### config.mk
export PLATFORM = ihp-sg13g2
export DESIGN_NAME = fc_argmax
export DESIGN_NICKNAME = d
export VERILOG_FILES = /design/src/rtl/fc_argmax.sv
export SDC_FILE = /design/constraint.sdc
export NUM_CORES = 1
export LEC_CHECK = 0
export ABC_CLOCK_PERIOD_IN_PS = 2900
export BUFFER_PORTS_ARGS = -buffer_cell sg13g2_buf_4
export CORE_UTILIZATION = 35
export DETAILED_ROUTE_END_ITERATION = 8
export HOLD_SLACK_MARGIN = 0.12
export PLACE_DENSITY = 0.67
export SETUP_SLACK_MARGIN = 0.3
export SYNTH_ARGS = -nofsm -noshare
export SYNTH_HDL_FRONTEND = slang
export SYNTH_SLANG_ARGS = --single-unit
### constraint.sdc
create_clock -name clk -period 2.9 [get_ports clk]
set_input_delay 0.145 -clock clk [delete_from_list [all_inputs] [get_ports clk]]
set_output_delay 0.145 -clock clk [all_outputs]
set_load 0.02 [all_outputs]
### src/rtl/fc_argmax.sv
// Serial argmax over a vector of binary16 scores, one score per enabled clock.
// Result is sticky in DONE until reset; uses the FC-layer enable/finished handshake.
//
// state | meaning
// IDLE  | waiting for enable; first enabled edge loads node 0
// SCAN  | comparing node i against the running maximum
// DONE  | result valid and frozen until reset
module fc_argmax #(
   parameter int numClasses = 10,
   parameter int IDXW       = $clog2(numClasses)
) (
   input  logic            clk,
   input  logic            reset,
   input  logic            enable,
   input  logic [15:0]     inputNodes [0:numClasses-1],
   output logic [IDXW-1:0] classIndex,
   output logic [15:0]     maxValue,
   output logic            finished
);

   typedef enum logic [1:0] {
      IDLE = 2'd0,
      SCAN = 2'd1,
      DONE = 2'd2
   } stateType;

   localparam logic [IDXW:0] lastIdx = (IDXW+1)'(numClasses - 1);

   stateType        state;
   stateType        nextState;
   logic [IDXW:0]   i;
   logic [15:0]     candidate;
   logic            candWins;
   logic            atLast;

   function automatic logic isNaN(input logic [15:0] v);
      return (v[14:10] == 5'h1F) && (v[9:0] != 10'h000);
   endfunction

   // Monotonic unsigned key: negatives inverted below positives, -0 folded onto +0.
   function automatic logic [15:0] orderKey(input logic [15:0] v);
      logic [15:0] z;
      z = (v == 16'h8000) ? 16'h0000 : v;
      return z[15] ? {1'b0, ~z[14:0]} : {1'b1, z[14:0]};
   endfunction

   always_comb begin
      candidate = inputNodes[i[IDXW-1:0]];
      candWins  = !isNaN(candidate) &&
                  (isNaN(maxValue) || (orderKey(candidate) > orderKey(maxValue)));
      atLast    = (i == lastIdx);
      nextState = state;
      case (state)
         IDLE:    if (enable) nextState = SCAN;
         SCAN:    if (enable && atLast) nextState = DONE;
         DONE:    nextState = DONE;
         default: nextState = IDLE;
      endcase
   end

   always_ff @(posedge clk) begin
      if (reset) state <= IDLE;
      else       state <= nextState;
   end

   always_ff @(posedge clk) begin
      if (reset) begin
         classIndex <= '0;
         maxValue   <= 16'h0000;
         finished   <= 1'b0;
         i          <= '0;
      end else if (enable) begin
         case (state)
            IDLE: begin
               maxValue   <= inputNodes[0];
               classIndex <= '0;
               i          <= (IDXW+1)'(1);
            end
            SCAN: begin
               if (candWins) begin
                  maxValue   <= candidate;
                  classIndex <= i[IDXW-1:0];
               end
               if (atLast) finished <= 1'b1;
               else        i        <= i + 1'b1;
            end
            default: ;
         endcase
      end
   end

endmodule

### ihp-sg13g2_excerpts/config.mk
# Excerpt of ihp-sg13g2/config.mk
# The design's config.mk overrides what is set with ?=.
export DONT_USE_CELLS += \
sg13g2_lgcp_1 \
sg13g2_sighold \
sg13g2_slgcp_1 \
sg13g2_dfrbp_2
export CORE_MARGIN ?= 17.5
export PLACE_DENSITY ?= 0.65
export MIN_ROUTING_LAYER    ?= Metal2
export MAX_ROUTING_LAYER    ?= Metal5
### ihp-sg13g2_excerpts/tech.lef
# Excerpt of ihp-sg13g2/lef/sg13g2_tech.lef
LAYER Metal2
  TYPE ROUTING ;
  DIRECTION VERTICAL ;
  PITCH 0.48 ;
  WIDTH 0.20 ;
END Metal2
LAYER Metal3
  TYPE ROUTING ;
  DIRECTION HORIZONTAL ;
  PITCH 0.42 ;
  WIDTH 0.20 ;
END Metal3
LAYER Metal4
  TYPE ROUTING ;
  DIRECTION VERTICAL ;
  PITCH 0.48 ;
  WIDTH 0.20 ;
END Metal4
LAYER Metal5
  TYPE ROUTING ;
  DIRECTION HORIZONTAL ;
  PITCH 0.42 ;
  WIDTH 0.20 ;
END Metal5
# Excerpt of ihp-sg13g2/lef/sg13g2_stdcell.lef
SITE CoreSite
  CLASS CORE ;
  SIZE 0.48 BY 3.78 ;
END CoreSite
### ihp-sg13g2_excerpts/setRC.tcl
# Excerpt of ihp-sg13g2/setRC.tcl
# Resistance in kohm and capacitance in pF, per um of wire. Final timing uses extracted values instead.
set_layer_rc -layer Metal2 -resistance 2.53519E-03 -capacitance 1.69121E-04
set_layer_rc -layer Metal3 -resistance 1.54329E-03 -capacitance 1.82832E-04
set_layer_rc -layer Metal4 -resistance 6.31424E-04 -capacitance 1.66454E-04
set_layer_rc -layer Metal5 -resistance 6.84051E-04 -capacitance 8.57431E-05
set_wire_rc -signal -resistance 2.07259E-03 -capacitance 1.73072E-04
set_wire_rc -clock -resistance 2.48603E-03 -capacitance 1.44812E-04
### ihp-sg13g2_excerpts/cells.lib
/* An excerpt, not the whole library; the values are those that the flow read. It holds, for a
   selection of cell families, the type with the most total area after synthesis of the first run.
   Some cells of the worst setup path after synthesis of the first run are included. Some of that
   path's arcs have their delay table, with only the index points near the path's slews and loads.
   Of an arc's conditions, only those that set its delay on the path are kept. Further tables are
   examples, with their first few index points only. Other cells, attributes and tables are omitted.
   */
/* ihp-sg13g2/lib/sg13g2_stdcell_typ_1p20V_25C.lib */
library (sg13g2_stdcell_typ_1p20V_25C) {
  delay_model : table_lookup;
  capacitive_load_unit (1,pf);
  leakage_power_unit : "1pW";
  time_unit : "1ns";
  voltage_unit : "1V";
  nom_temperature : 25;
  nom_voltage : 1.2;
  operating_conditions (sg13g2_stdcell_typ_1p20V_25C) {
    process : 1;
    temperature : 25;
    voltage : 1.2;
  }
  lu_table_template (TIMING_DELAY_7x7ds1) {
    variable_1 : input_net_transition;
    variable_2 : total_output_net_capacitance;
  }
  power_lut_template (passive_POWER_7x1ds1) {
    variable_1 : input_transition_time;
  }
  cell (sg13g2_a221oi_1) {
    area : 14.5152;
    pin (Y) {
      direction : "output";
      function : "!((A1*A2)+(B1*B2)+C1)";
      timing () {
        related_pin : "A1";
        timing_sense : negative_unate;
        timing_type : combinational;
        when : "(A2 * B1 * !B2 * !C1)";
        cell_rise (TIMING_DELAY_7x7ds1) {
          index_1 ("0.0186, 0.0966");
          index_2 ("0.001, 0.0234, 0.039");
          values ( \
            "0.10679, 0.30735, 0.444921", \
            "0.135137, 0.3378, 0.475713" \
          );
        }
      }
    }
    pin (A1) {
      direction : "input";
      capacitance : 0.00296655;
      rise_capacitance : 0.00294125;
      fall_capacitance : 0.00299185;
    }
    pin (A2) {
      direction : "input";
      capacitance : 0.00300247;
      rise_capacitance : 0.00305076;
      fall_capacitance : 0.00295419;
    }
    pin (B1) {
      direction : "input";
      capacitance : 0.00292453;
      rise_capacitance : 0.00291621;
      fall_capacitance : 0.00293285;
    }
    pin (B2) {
      direction : "input";
      capacitance : 0.00302059;
      rise_capacitance : 0.00308525;
      fall_capacitance : 0.00295594;
    }
    pin (C1) {
      direction : "input";
      capacitance : 0.0028559;
      rise_capacitance : 0.00293337;
      fall_capacitance : 0.00277843;
    }
  }
  cell (sg13g2_and2_1) {
    area : 9.072;
    pin (X) {
      direction : "output";
      function : "(A*B)";
      timing () {
        related_pin : "B";
        timing_sense : positive_unate;
        timing_type : combinational;
        cell_fall (TIMING_DELAY_7x7ds1) {
          index_1 ("0.0186, 0.0966");
          index_2 ("0.001, 0.0234");
          values ( \
            "0.0614448, 0.117965", \
            "0.0973659, 0.155017" \
          );
        }
      }
    }
    pin (A) {
      direction : "input";
      capacitance : 0.00254256;
      rise_capacitance : 0.00254437;
      fall_capacitance : 0.00254074;
    }
    pin (B) {
      direction : "input";
      capacitance : 0.00253612;
      rise_capacitance : 0.0025895;
      fall_capacitance : 0.00248274;
    }
  }
  cell (sg13g2_buf_8) {
    area : 23.5872;
    pin (X) {
      direction : "output";
      function : "A";
      timing () {
        related_pin : "A";
        timing_sense : positive_unate;
        timing_type : combinational;
        cell_rise (TIMING_DELAY_7x7ds1) {
          index_1 ("0.0186, 0.0966");
          index_2 ("0.001, 0.1872, 0.312");
          values ( \
            "0.0558704, 0.128711, 0.172578", \
            "0.0936785, 0.167695, 0.211413" \
          );
        }
      }
    }
    pin (A) {
      direction : "input";
      capacitance : 0.00856578;
      rise_capacitance : 0.00870885;
      fall_capacitance : 0.00842272;
    }
  }
  cell (sg13g2_dfrbpq_1) {
    area : 48.9888;
    cell_leakage_power : 510.516;
    pin (Q) {
      direction : "output";
      function : "IQ";
      timing () {
        related_pin : "CLK";
        timing_sense : non_unate;
        timing_type : rising_edge;
        cell_rise (TIMING_DELAY_7x7ds1) {
          index_1 ("0.0186, 0.0966");
          index_2 ("0.001, 0.0234");
          values ( \
            "0.156312, 0.221556", \
            "0.193883, 0.259702" \
          );
        }
      }
    }
    pin (CLK) {
      direction : "input";
      capacitance : 0.00276968;
      rise_capacitance : 0.00296935;
      fall_capacitance : 0.00253673;
      internal_power () {
        rise_power (passive_POWER_7x1ds1) {
          index_1 ("0.0186, 0.0966, 0.174");
          values ( \
            "0.0110468, 0.0106605, 0.0106869" \
          );
        }
      }
    }
    pin (D) {
      direction : "input";
      capacitance : 0.00141962;
      rise_capacitance : 0.00140953;
      fall_capacitance : 0.00142972;
    }
    pin (RESET_B) {
      direction : "input";
      capacitance : 0.00508666;
      rise_capacitance : 0.00509659;
      fall_capacitance : 0.00507838;
    }
    ff (IQ,IQN) {
      clear : "RESET_B'";
      clocked_on : "CLK";
      next_state : "D";
    }
  }
  cell (sg13g2_mux2_1) {
    area : 18.144;
    cell_leakage_power : 246.339;
    pin (X) {
      direction : "output";
      function : "(!S*A0)+(S*A1)";
      timing () {
        related_pin : "S";
        timing_sense : negative_unate;
        timing_type : combinational;
        when : "(A0 * !A1)";
        cell_fall (TIMING_DELAY_7x7ds1) {
          index_1 ("0.0186, 0.0966, 0.174");
          index_2 ("0.001, 0.0234");
          values ( \
            "0.138607, 0.204684", \
            "0.171992, 0.237997", \
            "0.193266, 0.259153" \
          );
        }
      }
    }
    pin (A0) {
      direction : "input";
      capacitance : 0.00278055;
      rise_capacitance : 0.00282301;
      fall_capacitance : 0.00273808;
    }
    pin (A1) {
      direction : "input";
      capacitance : 0.00288461;
      rise_capacitance : 0.0029269;
      fall_capacitance : 0.00284232;
    }
    pin (S) {
      direction : "input";
      capacitance : 0.00505031;
      rise_capacitance : 0.00509659;
      fall_capacitance : 0.00500403;
    }
  }
  cell (sg13g2_nand3_1) {
    area : 9.072;
    pin (Y) {
      direction : "output";
      function : "!(A*B*C)";
      timing () {
        related_pin : "C";
        timing_sense : negative_unate;
        timing_type : combinational;
        cell_fall (TIMING_DELAY_7x7ds1) {
          index_1 ("0.174, 0.3294, 0.6408");
          index_2 ("0.001, 0.0234");
          values ( \
            "0.099889, 0.250183", \
            "0.123249, 0.295429", \
            "0.153729, 0.37037" \
          );
        }
      }
    }
    pin (A) {
      direction : "input";
      capacitance : 0.00287977;
      rise_capacitance : 0.00291574;
      fall_capacitance : 0.0028438;
    }
    pin (B) {
      direction : "input";
      capacitance : 0.00300949;
      rise_capacitance : 0.00311491;
      fall_capacitance : 0.00290407;
    }
    pin (C) {
      direction : "input";
      capacitance : 0.00297917;
      rise_capacitance : 0.00310025;
      fall_capacitance : 0.00285809;
    }
  }
  cell (sg13g2_nor2_1) {
    area : 7.2576;
    cell_leakage_power : 82.9235;
    pin (Y) {
      direction : "output";
      function : "!(A+B)";
    }
    pin (A) {
      direction : "input";
      capacitance : 0.00304068;
      rise_capacitance : 0.00301218;
      fall_capacitance : 0.00306918;
    }
    pin (B) {
      direction : "input";
      capacitance : 0.00291906;
      rise_capacitance : 0.00299277;
      fall_capacitance : 0.00284534;
    }
  }
  cell (sg13g2_o21ai_1) {
    area : 9.072;
    pin (Y) {
      direction : "output";
      function : "!((A1+A2)*B1)";
      timing () {
        related_pin : "B1";
        timing_sense : negative_unate;
        timing_type : combinational;
        when : "(!A1 * A2)";
        cell_fall (TIMING_DELAY_7x7ds1) {
          index_1 ("0.0186, 0.0966");
          index_2 ("0.001, 0.0234");
          values ( \
            "0.0305325, 0.125421", \
            "0.0513187, 0.164905" \
          );
        }
      }
    }
    pin (A1) {
      direction : "input";
      capacitance : 0.00337155;
      rise_capacitance : 0.00346418;
      fall_capacitance : 0.00327892;
    }
    pin (A2) {
      direction : "input";
      capacitance : 0.0033406;
      rise_capacitance : 0.00352754;
      fall_capacitance : 0.00315366;
    }
    pin (B1) {
      direction : "input";
      capacitance : 0.00320963;
      rise_capacitance : 0.00329962;
      fall_capacitance : 0.00311964;
    }
  }
}
[Cells and area after synthesis of the first run, for the excerpt's cell types]
Instances and area
  dfrbpq_1: number 28, area of all instances 1371.7 um^2
  mux2_1: number 50, area of all instances 907.2 um^2
  nor2_1: number 84, area of all instances 609.6 um^2
  nand3_1: number 41, area of all instances 372.0 um^2
  o21ai_1: number 36, area of all instances 326.6 um^2
  and2_1: number 33, area of all instances 299.4 um^2
  a221oi_1: number 13, area of all instances 188.7 um^2
  buf_8: number 8, area of all instances 188.7 um^2
  types not in the excerpt (28): number 388, area of all instances 4557.4 um^2
  all cells: number 681, area of all instances 8821.2 um^2

[Worst setup path after synthesis of the first run, arc by arc]
Ideal clock, no wire load.
Start of the path
  path kind: reg-to-reg
  launch clock arrival: 0.0000 ns
Arcs
  dfrbpq_1: arc CLK to Q, edges rise to rise, input slew 0.0000 ns, fanout 1, load capacitance 0.0173 pF, arc delay 0.1948 ns, arrival at the output 0.1948 ns
  buf_16: arc A to X, edges rise to rise, input slew 0.0798 ns, fanout 5, load capacitance 0.0544 pF, arc delay 0.0962 ns, arrival at the output 0.2911 ns
  buf_16: arc A to X, edges rise to rise, input slew 0.0301 ns, fanout 10, load capacitance 0.0905 pF, arc delay 0.0793 ns, arrival at the output 0.3704 ns
  buf_16: arc A to X, edges rise to rise, input slew 0.0367 ns, fanout 10, load capacitance 0.0632 pF, arc delay 0.0771 ns, arrival at the output 0.4474 ns
  buf_16: arc A to X, edges rise to rise, input slew 0.0303 ns, fanout 10, load capacitance 0.0557 pF, arc delay 0.0725 ns, arrival at the output 0.5199 ns
  mux2_1: arc S to X, edges rise to fall, input slew 0.0282 ns, fanout 1, load capacitance 0.0025 pF, arc delay 0.1471 ns, arrival at the output 0.6670 ns
  and2_1: arc B to X, edges fall to fall, input slew 0.0333 ns, fanout 3, load capacitance 0.0076 pF, arc delay 0.0848 ns, arrival at the output 0.7518 ns
  or4_1: arc B to X, edges fall to fall, input slew 0.0347 ns, fanout 2, load capacitance 0.0087 pF, arc delay 0.2165 ns, arrival at the output 0.9683 ns
  nor4_2: arc C to Y, edges fall to rise, input slew 0.0601 ns, fanout 8, load capacitance 0.0267 pF, arc delay 0.2592 ns, arrival at the output 1.2276 ns
  a21o_2: arc A2 to X, edges rise to rise, input slew 0.2866 ns, fanout 1, load capacitance 0.0087 pF, arc delay 0.1915 ns, arrival at the output 1.4191 ns
  buf_8: arc A to X, edges rise to rise, input slew 0.0419 ns, fanout 4, load capacitance 0.0280 pF, arc delay 0.0778 ns, arrival at the output 1.4969 ns
  buf_16: arc A to X, edges rise to rise, input slew 0.0284 ns, fanout 10, load capacitance 0.0390 pF, arc delay 0.0682 ns, arrival at the output 1.5651 ns
  o21ai_1: arc B1 to Y, edges rise to fall, input slew 0.0241 ns, fanout 1, load capacitance 0.0030 pF, arc delay 0.0406 ns, arrival at the output 1.6057 ns
  a221oi_1: arc A1 to Y, edges fall to rise, input slew 0.0393 ns, fanout 3, load capacitance 0.0090 pF, arc delay 0.1859 ns, arrival at the output 1.7916 ns
  nand3_1: arc C to Y, edges rise to fall, input slew 0.1826 ns, fanout 1, load capacitance 0.0030 pF, arc delay 0.1146 ns, arrival at the output 1.9062 ns
  a221oi_1: arc A1 to Y, edges fall to rise, input slew 0.0630 ns, fanout 1, load capacitance 0.0027 pF, arc delay 0.1379 ns, arrival at the output 2.0441 ns
  buf_2: arc A to X, edges rise to rise, input slew 0.1065 ns, fanout 6, load capacitance 0.0299 pF, arc delay 0.1417 ns, arrival at the output 2.1858 ns
  o21ai_1: arc A2 to Y, edges rise to fall, input slew 0.0732 ns, fanout 1, load capacitance 0.0036 pF, arc delay 0.0672 ns, arrival at the output 2.2531 ns
  buf_4: arc A to X, edges fall to fall, input slew 0.0520 ns, fanout 4, load capacitance 0.0200 pF, arc delay 0.0917 ns, arrival at the output 2.3448 ns
  mux2_1: arc S to X, edges fall to rise, input slew 0.0313 ns, fanout 1, load capacitance 0.0014 pF, arc delay 0.1222 ns, arrival at the output 2.4670 ns
End of the path
  data arrival time: 2.4670 ns
  required time: 2.7819 ns
  setup slack: 0.3148 ns

==> results of run 1 <==
## cell usage after synthesis
cell type  number
xor2_1          1
buf_16          5
nor4_1         16
mux2_1         50
nor2_1         84
a221oi_1       13
nand3_1        41
a21o_1          5
buf_2          17
or3_1          20
buf_8           8
nor2b_1        18
dfrbpq_1       28
a22oi_1        11
nand2b_1       33
inv_1          11
a21oi_1        39
nor2_2          2
a21o_2          1
xnor2_1        25
and4_1          4
buf_1          34
or4_1           6
o21ai_1        36
nand2_2         5
tiehi           1
nand2_1        38
buf_4           6
nand3b_1        3
mux4_1         19
nor3_1         14
and2_1         33
nor4_2          1
or2_1          22
and3_1          6
nand4_1        25
## critical path: stages (launching register included)
cell and delay (ps):
dfrbpq_1 220, or4_1 240, nor4_1 180, buf_1 150, a21o_1 220, buf_2 170, nand2_1 70, and3_1 100
nor4_1 170, a221oi_1 120, nand2b_1 130, a221oi_1 200, a221oi_1 120, buf_2 120, buf_8 80, o21ai_1 110
buf_4 140, mux2_1 170
## worst max path at each step
stage                                       to  slack (ps)  cells past startpoint
finish              classIndex[2]$_SDFFE_PP0P_          70                     17
global route        classIndex[2]$_SDFFE_PP0P_        -160                     17
CTS                 classIndex[2]$_SDFFE_PP0P_         220                     18
detailed placement   maxValue[13]$_SDFFE_PP0P_         -60                     17
global placement     maxValue[12]$_SDFFE_PP0P_         -50                     17
floorplan           classIndex[0]$_SDFFE_PP0P_         310                     19
## per-stage QoR
step / setup TNS (ps) / instance area (um2) / util, % / setup slack (ps)
global route: -1290 / 12810 / 52.17 / -163.8
CTS: 0 / 12390 / 50.48 / 219.9
finish: 0 / 12810 / 52.17 / 71.37
floorplan: 0 / 9018 / - / 314.8
detailed placement: -224.7 / 11770 / 47.96 / -58.94
global placement: -299.5 / 11770 / 47.96 / -50.34
## state kept, by name, summed over array words and instances, names as in the netlist
name / flops
finished: 1
i: 5
maxValue: 16
state: 2
classIndex: 4
## metal layers
| layer | wire length, um | part of all wire (%) |
|---|---|---|
| Metal2 | 15230 | 54 |
| Metal3 | 12160 | 43 |
| Metal4 | 915 | 3.2 |
| Metal5 | 15 | 0.053 |
## power breakdown
part | internal (uW) | switching (uW) | total, uW
combinational | 920 | 909 | 1830
clock | 128 | 105 | 233
sequential | 646 | 54.2 | 701
## area by class of cell
class,instances,area [um2]
fillers,1488,11740
multi-input cells,571,6664
repair buffers,338,4385
flip-flops and latches,28,1375
tie cells,28,203.2
clock buffers,5,117.9
inverters,11,59.88
## logic make-up (layout without fill, tap and decap cells)
kind of cell | Yosys count | in the layout | synth area share [%]
AND/OR/NAND/NOR | 371 | 371 | 38.59
AO/OA/AOI/OAI | 105 | 105 | 12.09
buffers and inverters | 81 | 354 | 10.92
multiplexers | 69 | 69 | 18.49
flip-flops | 28 | 28 | 15.55
XOR/XNOR | 26 | 26 | 4.278
other | 1 | 28 | 0.08227
## timing repair
item | 4_1_cts | 5_1_grt
endpoints found under the hold margin | 0 | 0
pin swaps | 16 | 52
setup buffers | 26 | 16
endpoints found under the setup margin | 20 | 20
gates resized for setup | 54 | 36
==> out/metrics.yaml, run 1 <==
area_delta_synth_final_pct: 45.17
portBuffers: 183
cts.clk_slew.worst_paths_ps: 30
cts-root-buf: "buf_8"
cts.sinks: 28
avgSynthCellArea_um2: 12.95
antenna_found_initial: 0
worst_pin_slew_ps: 276.0
clkLatencyLatePin_ps: 150
dieArea_mm2: 0.03754
rr_startpoint: "maxValue[3]$_SDFFE_PP0P_"
outcome: "completed"
fin_skew_ps: 8.389
die_w_um: 193.8
clockBufferDepth: 2
hold_path_end: "state[0]$_SDFFE_PP0P_"
r2r_cells: 17
vias: 5908
p_per_area_mw_per_mm2: 215.8
slew_viol_final: 0
hpwl_mm: 24.08
gp_congestion: 0.4782
core_mm2: 0.02455
place_inst: 934
cts_tree: "done"
synth_warnings: 1
vdd_drop_max_uv: 3077
drv_fanout: 0
startpoint_type: "flop"
crit_start: "maxValue[3]$_SDFFE_PP0P_"
grt_use_metal2_pct: 24.61
yosysSeqAreaShare_pct: 15.55
setup_violations: 0
yosys-top-cells-area: "dfrbpq_1 (16%), mux2_1 (10%), mux4_1 (8.2%), nor2_1 (6.9%), nand3_1 (4.2%)"
holdCritPathClass: "input pin to flop"
synth_top_area_cell: "dfrbpq_1"
hp-start: "enable"
grt_start_max_net_pins: 9
row_count: 41
cp_max_fo: 8
grt_use_total_pct: 9.714
final_nets: 1146
cp-end-kind: "flop"
drive_gt1_share_pct: 28.75
drc: 0
final_cell_mix: "buf_4 (196), buf_1 (97), nor2_1 (78)"
crit_required_ps: 2930
diodes: 0
final_common_cell: "buf_4"
path_class: "flop to flop"
cap_violations: 0
syn_inst: 681
top_usage_layer: "Metal2"
period_needed_ps: 2829
ant_nets: 0
netlist-cell-type-count: 36
die_y_um: 193.8
grt_overflow_total: 0
synth_area_mm2: 0.008822
drtPass1Iterations: 5
grt_pass1_vias: 5955
tap_cells: 0
leakagePower_uw: 0.8224
power_uw: 2764
grt_util_metal4_pct: 0.3438
htreeDepth: 2
synth_seq_cells: 28
grt_pass1_wl_mm: 41.72
slew_headroom_pct: 88.99
arrival_ps: 2860
min_path_cells: 3
grtUsagemetal3_pct: 14.92
initial_utilization_pct: 35.93
drt_iter0_markers: 356
instances_no_fill: 981
hold_buffers: 0
timing.rr.end: "classIndex[2]$_SDFFE_PP0P_"
cts_buffers: 5
period_share_pct: 97.54
num_io_pins: 184
whs_ps: 184.2
vias_per_cell: 6.022
wl_per_cell_um: 28.88
fmaxAchievable_mhz: 353.5
drt_wl_total_mm: 28.33
hold_viol: 0
rsz0062_at_grt: "yes"
ff2ff_setup_slack_ps: 70
yosysTopAreaCellShare_pct: 15.55
(Power assumes the default switching activity.)
==> run 2: changes to the inputs <==
--- a/config.mk
+++ b/config.mk
@@ -5,7 +5,7 @@
 export SDC_FILE = /design/constraint.sdc
 export NUM_CORES = 1
 export LEC_CHECK = 0
-export ABC_CLOCK_PERIOD_IN_PS = 2900
+export ABC_CLOCK_PERIOD_IN_PS = 3200
 export BUFFER_PORTS_ARGS = -buffer_cell sg13g2_buf_4
 export CORE_UTILIZATION = 35
 export DETAILED_ROUTE_END_ITERATION = 8
==> constraint.sdc (replaced) <==
create_clock -name clk -period 3.2 [get_ports clk]
set_input_delay 0.16 -clock clk [delete_from_list [all_inputs] [get_ports clk]]
set_output_delay 0.16 -clock clk [all_outputs]
set_load 0.02 [all_outputs]
==> out/metrics.yaml, run 2 (synthesized netlist as in run 1, its figures left out) <==
outcome: "completed"  # unchanged
core_mm2: 0.02455  # unchanged
cts-root-buf: "buf_8"  # unchanged
drc: 0  # unchanged
place_ws_ps: 139.8  # was -58.94 ps
setup_tns_ps: 0  # unchanged
row_count: 41  # unchanged
wl_metal2_mm: 14.77  # was 15.23 mm
drv_fanout: 0  # unchanged
num_io_pins: 184  # unchanged
grt_use_total_pct: 9.549  # was 9.714%
wl_metal4_um: 870  # was 915 um
grt_start_max_net_pins: 9  # unchanged
slowest_stage: "nor4_2"  # was or4_1
die_y_um: 193.8  # unchanged
area_delta_synth_final_pct: 35.40  # was 45.17%
hold_viol: 0  # unchanged
cts_tree: "done"  # unchanged
layout_setup_ws_ps: 420.4  # was 71.37 ps
startpoint_type: "flop"  # unchanged
period_needed_ps: 2780  # was 2829 ps
whs_ps: 173.9  # was 184.2 ps
drt_iter0_markers: 359  # was 356
path_class: "flop to flop"  # unchanged
cp_max_fo: 7  # was 8
drt_wl_total_mm: 27.59  # was 28.33 mm
fmaxAchievable_mhz: 359.8  # was 353.5 MHz
grt_overflow_total: 0  # unchanged
drive_gt1_share_pct: 27.39  # was 28.75%
path_buf_inv: 8  # was 5
vdd_drop_max_uv: 4111  # was 3077 uV
period_share_pct: 86.86  # was 97.54%
min_path_cells: 2  # was 3
leakagePower_uw: 0.8599  # was 0.8224 uW
setup_violations: 0  # unchanged
worst_pin_slew_ps: 356.4  # was 276.0 ps
initial_utilization_pct: 35.93  # unchanged
grt_pass1_vias: 5769  # was 5,955
grt_pass1_wl_mm: 40.75  # was 41.72 mm
htreeDepth: 2  # unchanged
die_w_um: 193.8  # unchanged
cp_cell_sequence: "buf_8, buf_4, buf_2, mux2_1, nor2_1, or3_1, nand4_1, nor4_2, a21o_2, buf_4, a221oi_1, buf_2, nand2b_1, a221oi_1, a221oi_1, buf_2, buf_1, o21ai_1, buf_4, mux2_1"  # was or4_1, nor4_1, buf_1, a21o_1, buf_2, nand2_1, and3_1, nor4_1, a221oi_1, nand2b_1, a221oi_1, a221oi_1, buf_2, buf_8, o21ai_1, buf_4, mux2_1
dr_wl_metal3_mm: 11.94  # was 12.16 mm
fin_skew_ps: 6.026  # was 8.389 ps
drtPass1Iterations: 5  # unchanged
final_common_cell: "buf_4"  # unchanged
wl_per_cell_um: 29.63  # was 28.88 um
final_nets: 1096  # was 1,146
cp-end-kind: "flop"  # unchanged
r2r_cells: 20  # was 17
diodes: 0  # unchanged
ant_nets: 0  # unchanged
largest_reg_flops: 16  # unchanged
holdCritPathClass: "input pin to flop"  # unchanged
p_per_area_mw_per_mm2: 194.6  # was 215.8 mW/mm2
slew_viol_final: 0  # unchanged
cts_buffers: 5  # unchanged
regMostFlops: "maxValue"  # unchanged
cap_violations: 0  # unchanged
clockBufferDepth: 2  # unchanged
final_cell_mix: "buf_4 (192), nor2_1 (84), buf_1 (66)"  # was buf_4 (196), buf_1 (97), nor2_1 (78)
cts.sinks: 28  # unchanged
clkLatencyLatePin_ps: 150  # about the same
crit_required_ps: 3230  # was 2930 ps
power_uw: 2325  # was 2764 uW
vias_per_cell: 6.107  # was 6.022
dieArea_mm2: 0.03754  # unchanged
path_depth: 20  # was 17
gp_congestion: 0.5145  # was 0.4782
cts.clk_slew.worst_paths_ps: 40  # was 30 ps
crit_family: "buffers and inverters"  # was simple AND/OR/NAND/NOR gates
rsz0062_at_grt: "no"  # was yes
reg.largest.list: "maxValue: 16 flops, i: 5 flops, classIndex: 4 flops"  # unchanged
hpwl_mm: 23.94  # was 24.08 mm
arrival_ps: 2810  # was 2860 ps
portBuffers: 183  # unchanged
max_stage_delay_ps: 230  # was 240 ps
antenna_found_initial: 0  # unchanged
vias: 5686  # was 5,908
slew_headroom_pct: 85.79  # was 88.99%
tap_cells: 0  # unchanged
## run 2: path summary, 6_finish.rpt
| kind | to | startpoint | slack, ps |
|---|---|---|---|
| min | state[0]$_SDFFE_PP0P_ | reset | 170 |
| max reg2reg | classIndex[3]$_SDFFE_PP0P_ | i[0]$_SDFFE_PP0P_ | 420 |
| max | classIndex[3]$_SDFFE_PP0P_ | i[0]$_SDFFE_PP0P_ | 420 |
| min reg2reg | state[0]$_SDFFE_PP0P_ | state[1]$_SDFFE_PP0P_ | 310 |
## run 2: cell type report
cell class / instances / area (um2)
multi-input combinational: 571 / 6619
sequential: 28 / 1377
tie: 28 / 203.2
inverter: 11 / 59.88
timing repair buffer: 288 / 3567
fill: 1522 / 12600
clock buffer: 5 / 117.9
## run 2: through the flow
step                instance area [um2]  util [%]  cells
floorplan                          9018         -    708
global placement                  11460     46.67    909
detailed placement                11460     46.67    909
CTS                               11720     47.72    917
global route                      11940     48.65    931
finish                            11940     48.65    931
## run 2: layer usage
metal	up-vias	track usage, %	part of all wire [%]
Metal2	2616	24.39	54
Metal3	136	14.78	43
Metal1	2932	-	-
Metal5	-	0	0.043
Metal4	2	0	3.2
## run 2: timing repair
action | CTS | global route
hold buffers | 0 | 0
gates resized for setup | 16 | 36
setup buffers | 3 | 14
endpoints found under the setup margin | 20 | 20
pin swaps | 2 | 14
## run 2: power by group
part           switching [uW]  internal (uW)
Combinational             760            697
Clock                    92.3            116
Sequential               71.8            586
Total                     924           1400
